[config.mk]
export PLATFORM = ihp-sg13g2
export DESIGN_NAME = cnn1d_exp_horner
export DESIGN_NICKNAME = d
export VERILOG_FILES = /design/src/rtl/cnn1d_exp_horner_pkg.sv /design/src/rtl/cnn1d_exp_horner_mul_rq.sv /design/src/rtl/cnn1d_exp_horner.sv
export SDC_FILE = /design/constraint.sdc
export NUM_CORES = 1
export LEC_CHECK = 0
export BUFFER_PORTS_ARGS = -buffer_cell sg13g2_buf_2
export CAP_MARGIN = 0
export CELL_PAD_IN_SITES_DETAIL_PLACEMENT = 1
export CELL_PAD_IN_SITES_GLOBAL_PLACEMENT = 1
export CORE_MARGIN = 24
export CORE_UTILIZATION = 29
export CTS_BUF_LIST = sg13g2_buf_4 sg13g2_buf_8
export DETAILED_ROUTE_END_ITERATION = 10
export PLACE_DENSITY = 0.48
export SETUP_SLACK_MARGIN = 0.15
export SKIP_LAST_GASP = 1
export SLEW_MARGIN = 20
export SYNTH_ARGS = -nofsm -noshare
export SYNTH_HDL_FRONTEND = slang
export SYNTH_SLANG_ARGS = --single-unit
export TNS_END_PERCENT = 10
[constraint.sdc]
create_clock -name clk -period 4.7 [get_ports clk]
set_input_delay 0.94 -clock clk [delete_from_list [all_inputs] [get_ports clk]]
set_output_delay 0.94 -clock clk [all_outputs]
set_load 0.01 [all_outputs]
[src/rtl/cnn1d_exp_horner_pkg.sv]
// Shared fixed-point helpers for the 1D CNN datapath: defaults, FSM state type,
// elaboration-time factorial / reciprocal-factorial coefficients and a signed clamp.
package cnn1d_exp_horner_pkg;

  localparam int unsigned DEFAULT_DATA_WIDTH = 16;
  localparam int unsigned DEFAULT_FRACTION   = 10;
  localparam int unsigned LPM_OUT_WIDTH      = 2 * DEFAULT_DATA_WIDTH;

  typedef enum logic [1:0] {
    ST_IDLE,
    ST_CALC,
    ST_DONE
  } exp_state_t;

  function automatic int unsigned clog2(input int unsigned value);
    int unsigned r;
    r = 0;
    for (int unsigned v = value - 1; v > 0; v = v >> 1) r++;
    return r;
  endfunction

  function automatic longint unsigned factorial(input int unsigned k);
    longint unsigned f;
    f = 1;
    for (int unsigned i = 2; i <= k; i++) f = f * longint'(i);
    return f;
  endfunction

  // c_k = round(2^frac / k!) with half-up rounding in integer arithmetic
  function automatic longint unsigned recip_fact_coef(input int unsigned k,
                                                      input int unsigned frac);
    longint unsigned f;
    f = factorial(k);
    return ((64'd1 << frac) + f / 2) / f;
  endfunction

  function automatic logic signed [63:0] sat_signed(input logic signed [63:0] value,
                                                    input int unsigned width);
    logic signed [63:0] hi;
    logic signed [63:0] lo;
    hi = (64'sd1 <<< (width - 1)) - 64'sd1;
    lo = -hi - 64'sd1;
    if (value > hi)      return hi;
    else if (value < lo) return lo;
    else                 return value;
  endfunction

endpackage

[src/rtl/cnn1d_exp_horner_mul_rq.sv]
// Combinational signed multiply, requantise (optional half-up rounding),
// add-offset and saturate stage; shared by conv/dense/exp datapaths.
module cnn1d_fxp_mul_rq
  import cnn1d_exp_horner_pkg::*;
#(
  parameter int unsigned DATA_WIDTH = DEFAULT_DATA_WIDTH,
  parameter int unsigned FRACTION   = DEFAULT_FRACTION,
  parameter int unsigned ROUND_MODE = 1
) (
  input  logic signed [DATA_WIDTH-1:0] a,
  input  logic signed [DATA_WIDTH-1:0] b,
  input  logic signed [DATA_WIDTH-1:0] addend,
  output logic signed [DATA_WIDTH-1:0] y,
  output logic                         sat
);

  localparam int unsigned PW = 2 * DATA_WIDTH;
  // two guard bits keep the rounded/offset sum from wrapping before the clamp
  localparam int unsigned SW = PW + 2;
  localparam logic signed [SW-1:0] RND =
    (ROUND_MODE != 0) ? (SW'(1) << (FRACTION - 1)) : SW'(0);

  logic signed [PW-1:0] a_ext;
  logic signed [PW-1:0] b_ext;
  logic signed [PW-1:0] prod;
  logic signed [SW-1:0] biased;
  logic signed [SW-1:0] sum;
  logic signed [63:0]   clamped;

  always_comb begin
    a_ext   = PW'(a);
    b_ext   = PW'(b);
    prod    = a_ext * b_ext;
    biased  = SW'(prod) + RND;
    sum     = (biased >>> FRACTION) + SW'(addend);
    clamped = sat_signed(64'(sum), DATA_WIDTH);
    y       = DATA_WIDTH'(clamped);
    sat     = (clamped != 64'(sum));
  end

endmodule

[src/rtl/cnn1d_exp_horner.sv]
// Fixed-point exp(x) via Horner evaluation of the order-ORDER Taylor series,
// one time-shared multiplier, valid/ready on both sides.
module cnn1d_exp_horner
  import cnn1d_exp_horner_pkg::*;
#(
  parameter int unsigned DATA_WIDTH = DEFAULT_DATA_WIDTH,
  parameter int unsigned FRACTION   = DEFAULT_FRACTION,
  parameter int unsigned ORDER      = 8,
  parameter int unsigned ROUND_MODE = 1
) (
  input  logic                         clk,
  input  logic                         rst,
  input  logic                         in_valid,
  output logic                         in_ready,
  input  logic signed [DATA_WIDTH-1:0] in_x,
  output logic                         out_valid,
  input  logic                         out_ready,
  output logic signed [DATA_WIDTH-1:0] out_y,
  output logic                         out_sat
);

  localparam int unsigned KW = clog2(ORDER + 1);

  logic signed [DATA_WIDTH-1:0] coef [0:ORDER];

  for (genvar i = 0; i <= ORDER; i++) begin : g_coef
    assign coef[i] = DATA_WIDTH'(recip_fact_coef(i, FRACTION));
  end

  exp_state_t                   state;
  logic signed [DATA_WIDTH-1:0] acc;
  logic signed [DATA_WIDTH-1:0] x_reg;
  logic [KW-1:0]                k;
  logic                         sat_flag;
  logic signed [DATA_WIDTH-1:0] step_y;
  logic                         step_sat;

  cnn1d_fxp_mul_rq #(
    .DATA_WIDTH(DATA_WIDTH),
    .FRACTION  (FRACTION),
    .ROUND_MODE(ROUND_MODE)
  ) u_mul_rq (
    .a     (acc),
    .b     (x_reg),
    .addend(coef[k]),
    .y     (step_y),
    .sat   (step_sat)
  );

  always_ff @(posedge clk) begin
    if (rst) begin
      state     <= ST_IDLE;
      in_ready  <= 1'b1;
      out_valid <= 1'b0;
      out_y     <= '0;
      out_sat   <= 1'b0;
      acc       <= '0;
      x_reg     <= '0;
      k         <= '0;
      sat_flag  <= 1'b0;
    end else begin
      case (state)
        ST_IDLE: begin
          if (in_valid) begin
            x_reg    <= in_x;
            acc      <= coef[ORDER];
            k        <= KW'(ORDER - 1);
            sat_flag <= 1'b0;
            in_ready <= 1'b0;
            state    <= ST_CALC;
          end
        end
        ST_CALC: begin
          acc      <= step_y;
          sat_flag <= sat_flag | step_sat;
          if (k == '0) begin
            // final step publishes straight from the multiplier output;
            // a negative result is forced to zero and reported as saturation
            out_valid <= 1'b1;
            out_y     <= step_y[DATA_WIDTH-1] ? '0 : step_y;
            out_sat   <= sat_flag | step_sat | step_y[DATA_WIDTH-1];
            state     <= ST_DONE;
          end else begin
            k <= k - KW'(1);
          end
        end
        ST_DONE: begin
          if (out_ready) begin
            out_valid <= 1'b0;
            in_ready  <= 1'b1;
            state     <= ST_IDLE;
          end
        end
        default: state <= ST_IDLE;
      endcase
    end
  end

endmodule
==> results of run 1 <==
per-layer routing:
metal,global-route usage (%),vias up,wire [um]
Metal1,-,12090,-
Metal2,22.1,10556,56800
Metal3,14.2,345,46000
Metal4,0.0309,4,2090
Metal5,0,-,19
logic make-up (layout without fill, tap and decap cells):
family	Yosys count	after routing	synth area share, %
simple gates	1311	1311	33.4
other cells	2	58	0.0435
compound gates	745	745	22.8
mux	22	22	1.26
buf+inv	402	1261	11.2
xor+xnor	528	528	23.0
flops	57	57	8.37
cells in the mapped netlist, types with 3 or more instances:
cell,number,share of area (%)
and4_1,13,0.57
nor2b_1,43,1.2
nand3_1,76,2.1
or3_1,29,1.1
o21ai_1,294,8.0
a221oi_1,50,2.2
dfrbpq_1,57,8.4
a21oi_2,4,0.17
buf_8,29,2.1
nand2_1,524,11
nand4_1,74,2.4
xnor2_1,388,17
nor4_1,11,0.36
inv_1,77,1.3
a21o_1,97,3.7
nor3_2,3,0.15
nor3_1,54,1.5
nor2_2,4,0.13
nor2_1,212,4.6
buf_1,173,3.8
nand3b_1,10,0.38
or2_1,68,1.8
nor2b_2,6,0.23
xor2_1,140,6.1
mux2_1,21,1.1
buf_4,36,1.6
buf_2,85,2.3
a21oi_1,197,5.4
nand2b_1,58,1.6
a22oi_1,102,3.3
nand2_2,8,0.26
and3_1,18,0.69
and2_1,86,2.3
or4_1,12,0.52
worst reg2reg max path: cells and delay by family, from the launching register on:
family / cells / stage delay [ps]
buf+inv: 16 / 1490
mux: 1 / 220
compound gates: 7 / 880
xor+xnor: 8 / 1000
flops: 1 / 190
simple gates: 10 / 1220
per-stage QoR:
stage | hold WS (ps) | instance area [sq um] | util, %
2_1_floorplan | 288 | 33800 | -
3_3_place_gp | 275 | 39500 | 34.7
3_5_place_dp | 281 | 39500 | 34.7
4_1_cts | 290 | 40500 | 35.5
5_1_grt | 306 | 40900 | 35.9
6_report | 286 | 40900 | 35.9
final cells by class:
type / instances / area, sq um / share of cell area, %
Sequential cell: 57 / 2810 / 6.87
Tie cell: 58 / 421 / 1.03
Clock buffer: 17 / 401 / 0.980
Multi-Input combinational cell: 2606 / 27000 / 65.9
Clock inverter: 7 / 38.1 / 0.0932
Inverter: 77 / 419 / 1.02
Timing Repair Buffer: 1160 / 9840 / 24.1
power groups by stage:
stage          registers, mW  logic [mW]  clock network, mW
2_1_floorplan          0.762        1.48                  0
6_report               0.791        2.37              0.450
3_3_place_gp           0.795        2.23                  0
5_1_grt                0.799        2.62              0.484
4_1_cts                0.792        2.34              0.462
3_5_place_dp           0.797        2.30                  0
how the worst max path moves through the flow:
| stage | start | end | depth (start not counted) |
|---|---|---|---|
| 5_1_grt | x_reg[2]$_SDFFE_PP0P_ | sat_flag$_SDFFE_PP0P_ | 41 |
| 2_1_floorplan | acc[6]$_SDFFE_PP0P_ | acc[11]$_SDFFE_PP0P_ | 35 |
| 3_3_place_gp | acc[3]$_SDFFE_PP0P_ | acc[7]$_SDFFE_PP0P_ | 31 |
| 3_5_place_dp | acc[3]$_SDFFE_PP0P_ | acc[2]$_SDFFE_PP0P_ | 33 |
| 4_1_cts | acc[6]$_SDFFE_PP0P_ | sat_flag$_SDFFE_PP0P_ | 39 |
| 6_report | x_reg[2]$_SDFFE_PP0P_ | sat_flag$_SDFFE_PP0P_ | 42 |
what timing repair did:
item / 4_1_cts / 5_1_grt
setup buffers: 43 / 36
setup endpoints to repair: 33 / 33
endpoints found under the hold margin: 0 / 0
resized for setup: 31 / 34
gates cloned: 0 / 0
pin swaps: 55 / 61
==> metrics.csv, run 1 <==
stage,metric,value,unit
cells_and_area,fin_nets,3997,
die,tapCellCount,0,
timing,slew_viol_final,0,
die,die_w,387,um
worst_setup_path,start_kind,flop,
clock_network,insertion_delay,240,ps
worst_setup_path,crit_buf_inv,16,
pwr,power_frac_comb,65.6,%
timing,slew-limit-headroom,73.3,%
synthesis,netlist_area,33400,sq um
cells_and_area,most-common-layout-cells,"buf_1 (888), nand2_1 (512), xnor2_1 (388)",
pwr,p_total,3.61,mW
clock_network,cts_tree,done,
worst_setup_path,r2r_start,x_reg[2]$_SDFFE_PP0P_,
cells_and_area,fillerInstances,9173,
worst_setup_path,cp_slowest_stage_delay,330,ps
grt,grt-ovfl-total,0,
route,wl,105000,um
pwr,power_leakage,4320,nW
timing,grt_setup_unrepaired,true,
worst_setup_path,path_class,reg -> reg,
clock_network,cts_hold_buffers,0,
route,antenna_left,0,
synthesis,synth_warnings,1,
worst_hold_path,hold_path_class,reg -> reg,
route,wl_per_cell,26.3,um
worst_hold_path,hp-start,out_y[10]$_SDFFE_PP0P_,
die,core_area,114000,sq um
timing,worst_pin_slew,670,ps
worst_setup_path,r2r_slack,-390,ps
pwr,p_int,2.05,mW
timing,fin_crit,5090,ps
pwr,p_sw_share,43.1,%
clock_network,cts_root_buf,buf_8,
worst_setup_path,setup.worst_path.end_class,flop,
route,vias,22995,
timing,finalSetupTns,-9460,ps
timing,max_freq,196,MHz
pwr,max-vdd-ir-drop,0.00459,V
timing,fin_ws,-390,ps
pwr,power_frac_seq,21.9,%
grt,antenna_found_initial,0,
timing,setup_violations,33,
synthesis,synthFlopType,dfrbpq_1,
route,drt_iter0_markers,1055,
worst_setup_path,cp_max_fo,8,
route,dr.pass1.iters,5,
grt,grt_pass1_wl,158000,um
synthesis,ys_seq_elements,57,
pwr,clockPowerShare,12.5,%
cells_and_area,final_common_cell,buf_1,
synthesis,avgSynthCellArea,10.9,sq um
worst_setup_path,arrival,5210,ps
status,status,"finished, violations left",
route,drc,0,
pwr,p_switching,1.56,mW
placed_design,dp_hpwl,91800,um
worst_hold_path,whs_endpoint,out_y[10]$_SDFFE_PP0P_,
die,rows,89,
placed_design,gp_congestion,0.472,
die,fp.dieArea,150000,sq um
cells_and_area,drive_gt1_share,8.97,%
pwr,power.density,88.2,nW/um^2
clock_network,cts_buffer_depth,2,
cells_and_area,instances_no_fill,3982,
status,violations,"fanout limit, setup timing",
worst_setup_path,worst_ep_required_time,4820,ps
clock_network,h-tree-depth,4,
grt,grt_usage,8.89,%
worst_setup_path,crit_slowest_cell,a221oi_1,
grt,grt_max_degree,17,
clock_network,cts_made_buffers,17,
die,die_y,387,um
route,viasPerCell,5.77,
timing,period_share,108,%
placed_design,place_ws,-545,ps
job,drv_cap,0,
die,ios,39,
worst_setup_path,crit_family,buffers and inverters,
synthesis,ys_types,41,
placed_design,place_inst,3879,
synthesis,postSynthCellCount,3067,
synthesis,ys_seq_area_share,8.37,%
cells_and_area,area_growth,22.6,%
clock_network,clkTransAtPathRegs,30,ps
worst_setup_path,cp_common_cell,buf_1,
die,start_util,29.3,%
clock_network,cts_sinks,57,
worst_hold_path,worstHoldPathCells,2,
worst_setup_path,ff2ff_path_depth,42,
grt,grt_pass1_vias,23406,
timing,finClkSkew,9.40,ps
cells_and_area,antenna_cells,0,
timing,fanout_violations,1,
worst_setup_path,reg2reg_to,sat_flag$_SDFFE_PP0P_,
placed_design,portBuffers,37,
timing,hold_violations,0,
(Power assumes the default switching activity.)
==> inputs of run 2 (changes only) <==
RECOVER_POWER = 100   (was not set)
==> metrics.csv, run 2 (synthesis gave the netlist of run 1 again) <==
stage,metric,value,unit
worst_hold_path,whs_endpoint,out_y[10]$_SDFFE_PP0P_,
pwr,power_leakage,4320,nW
pwr,clockPowerShare,12.5,%
timing,slew-limit-headroom,73.4,%
timing,fin_crit,5090,ps
worst_hold_path,hold_path_class,reg -> reg,
cells_and_area,drive_gt1_share,8.46,%
clock_network,cts_hold_buffers,0,
route,dr.pass1.iters,6,
worst_setup_path,arrival,5210,ps
placed_design,place_inst,3879,
pwr,max-vdd-ir-drop,0.00460,V
worst_setup_path,worst_ep_required_time,4820,ps
clock_network,insertion_delay,240,ps
cells_and_area,antenna_cells,0,
timing,slew_viol_final,0,
placed_design,portBuffers,37,
grt,grt_pass1_wl,158000,um
pwr,p_switching,1.56,mW
grt,grt_usage,8.89,%
pwr,p_sw_share,43.2,%
die,fp.dieArea,150000,sq um
worst_setup_path,setup.worst_path.end_class,flop,
timing,fin_ws,-392,ps
cells_and_area,instances_no_fill,3982,
status,violations,"fanout limit, setup timing",
grt,antenna_found_initial,0,
cells_and_area,most-common-layout-cells,"buf_1 (908), nand2_1 (512), xnor2_1 (388)",
clock_network,cts_root_buf,buf_8,
worst_setup_path,crit_buf_inv,16,
worst_hold_path,worstHoldPathCells,2,
worst_setup_path,r2r_start,x_reg[2]$_SDFFE_PP0P_,
clock_network,cts_made_buffers,17,
grt,grt-ovfl-total,0,
worst_setup_path,path_class,reg -> reg,
worst_setup_path,crit_slowest_cell,a221oi_1,
job,drv_cap,0,
timing,grt_setup_unrepaired,true,
die,rows,89,
die,die_w,387,um
pwr,power_frac_seq,22.0,%
route,vias,22977,
timing,period_share,108,%
clock_network,h-tree-depth,4,
route,antenna_left,0,
pwr,power_frac_comb,65.6,%
placed_design,dp_hpwl,91800,um
cells_and_area,regArea,2810,sq um
die,ios,39,
grt,grt_pass1_vias,23406,
route,wl_per_cell,26.3,um
pwr,p_int,2.04,mW
placed_design,place_ws,-545,ps
cells_and_area,area_growth,22.5,%
timing,max_freq,196,MHz
worst_setup_path,r2r_slack,-390,ps
die,core_area,114000,sq um
die,tapCellCount,0,
cells_and_area,fin_nets,3997,
timing,hold_violations,0,
worst_setup_path,cp_common_cell,buf_1,
die,die_y,387,um
route,drc,0,
cells_and_area,multi_input_area,27000,sq um
status,status,"finished, violations left",
worst_setup_path,cp_slowest_stage_delay,330,ps
clock_network,cts_buffer_depth,2,
timing,worst_pin_slew,666,ps
worst_hold_path,hp-start,out_y[10]$_SDFFE_PP0P_,
timing,finClkSkew,9.34,ps
route,viasPerCell,5.77,
route,wl,105000,um
worst_setup_path,ff2ff_path_depth,42,
worst_setup_path,cp_max_fo,8,
clock_network,cts_sinks,57,
worst_setup_path,start_kind,flop,
clock_network,cts_tree,done,
timing,setup_violations,33,
worst_setup_path,reg2reg_to,sat_flag$_SDFFE_PP0P_,
placed_design,gp_congestion,0.472,
cells_and_area,fillerInstances,9185,
timing,fanout_violations,1,
clock_network,clkTransAtPathRegs,30,ps
pwr,power.density,88.2,nW/um^2
route,drt_iter0_markers,1046,
worst_setup_path,crit_family,buffers and inverters,
die,start_util,29.3,%
cells_and_area,final_common_cell,buf_1,
grt,grt_max_degree,17,
==> run 2: routing by layer <==
layer	global-route usage, %	vias to the layer above	routed length, um
Metal1	-	12088	-
Metal2	22.1	10538	56900
Metal3	14.2	347	46000
Metal4	0.0309	4	2020
Metal5	0	-	8
==> run 2: cell type report <==
class,count,area share (%)
flip-flops and latches,57,6.87
clock inverters,7,0.0933
repair buffers,1160,24.0
inverters,77,1.03
clock buffers,17,0.981
multi-input cells,2606,66.0
tie cells,58,1.03
==> run 2: through the flow <==
step,setup TNS (ps),utilization [%],power [mW],hold WS [ps],area [sq um]
final,-9760,35.8,3.61,284,40900
after global routing,-23710,35.8,3.89,304,40900
after CTS,-8230,35.5,3.60,290,40500
after detailed placement,-14710,34.7,3.10,281,39500
after global placement,-12840,34.7,3.03,275,39500
after floorplan,0,-,2.24,288,33800
==> run 2: power groups by stage <==
stage / combinational, mW / sequential (mW) / clock (mW)
after global placement: 2.23 / 0.795 / 0
after floorplan: 1.48 / 0.762 / 0
after CTS: 2.34 / 0.792 / 0.462
after detailed placement: 2.30 / 0.797 / 0
final: 2.36 / 0.792 / 0.450
after global routing: 2.61 / 0.799 / 0.484
==> run 2: timing repair <==
action / CTS / global route
hold endpoints to repair: 0 / 0
setup buffers: 43 / 36
gates cloned: 0 / 0
endpoints found under the setup margin: 33 / 33
resized for setup: 31 / 34
pin swaps: 55 / 61
==> run 2: worst max path at each step <==
stage                           from               endpoint  slack, ps  depth (start not counted)
2_1_floorplan    acc[6]$_SDFFE_PP0P_   acc[11]$_SDFFE_PP0P_        470                         35
3_3_place_gp     acc[3]$_SDFFE_PP0P_    acc[7]$_SDFFE_PP0P_       -480                         31
3_5_place_dp     acc[3]$_SDFFE_PP0P_    acc[2]$_SDFFE_PP0P_       -540                         33
4_1_cts          acc[6]$_SDFFE_PP0P_  sat_flag$_SDFFE_PP0P_       -300                         39
5_1_grt        x_reg[2]$_SDFFE_PP0P_  sat_flag$_SDFFE_PP0P_       -810                         41
6_report       x_reg[2]$_SDFFE_PP0P_  sat_flag$_SDFFE_PP0P_       -390                         42
==> run 2: worst register-to-register path: cells and delay by family, from the launching register on <==
kind | cells | stage delay (ps)
buffers and inverters | 16 | 1490
AND/OR/NAND/NOR | 10 | 1210
XOR/XNOR | 8 | 1000
AO/OA/AOI/OAI | 7 | 880
multiplexers | 1 | 220
flip-flops | 1 | 190
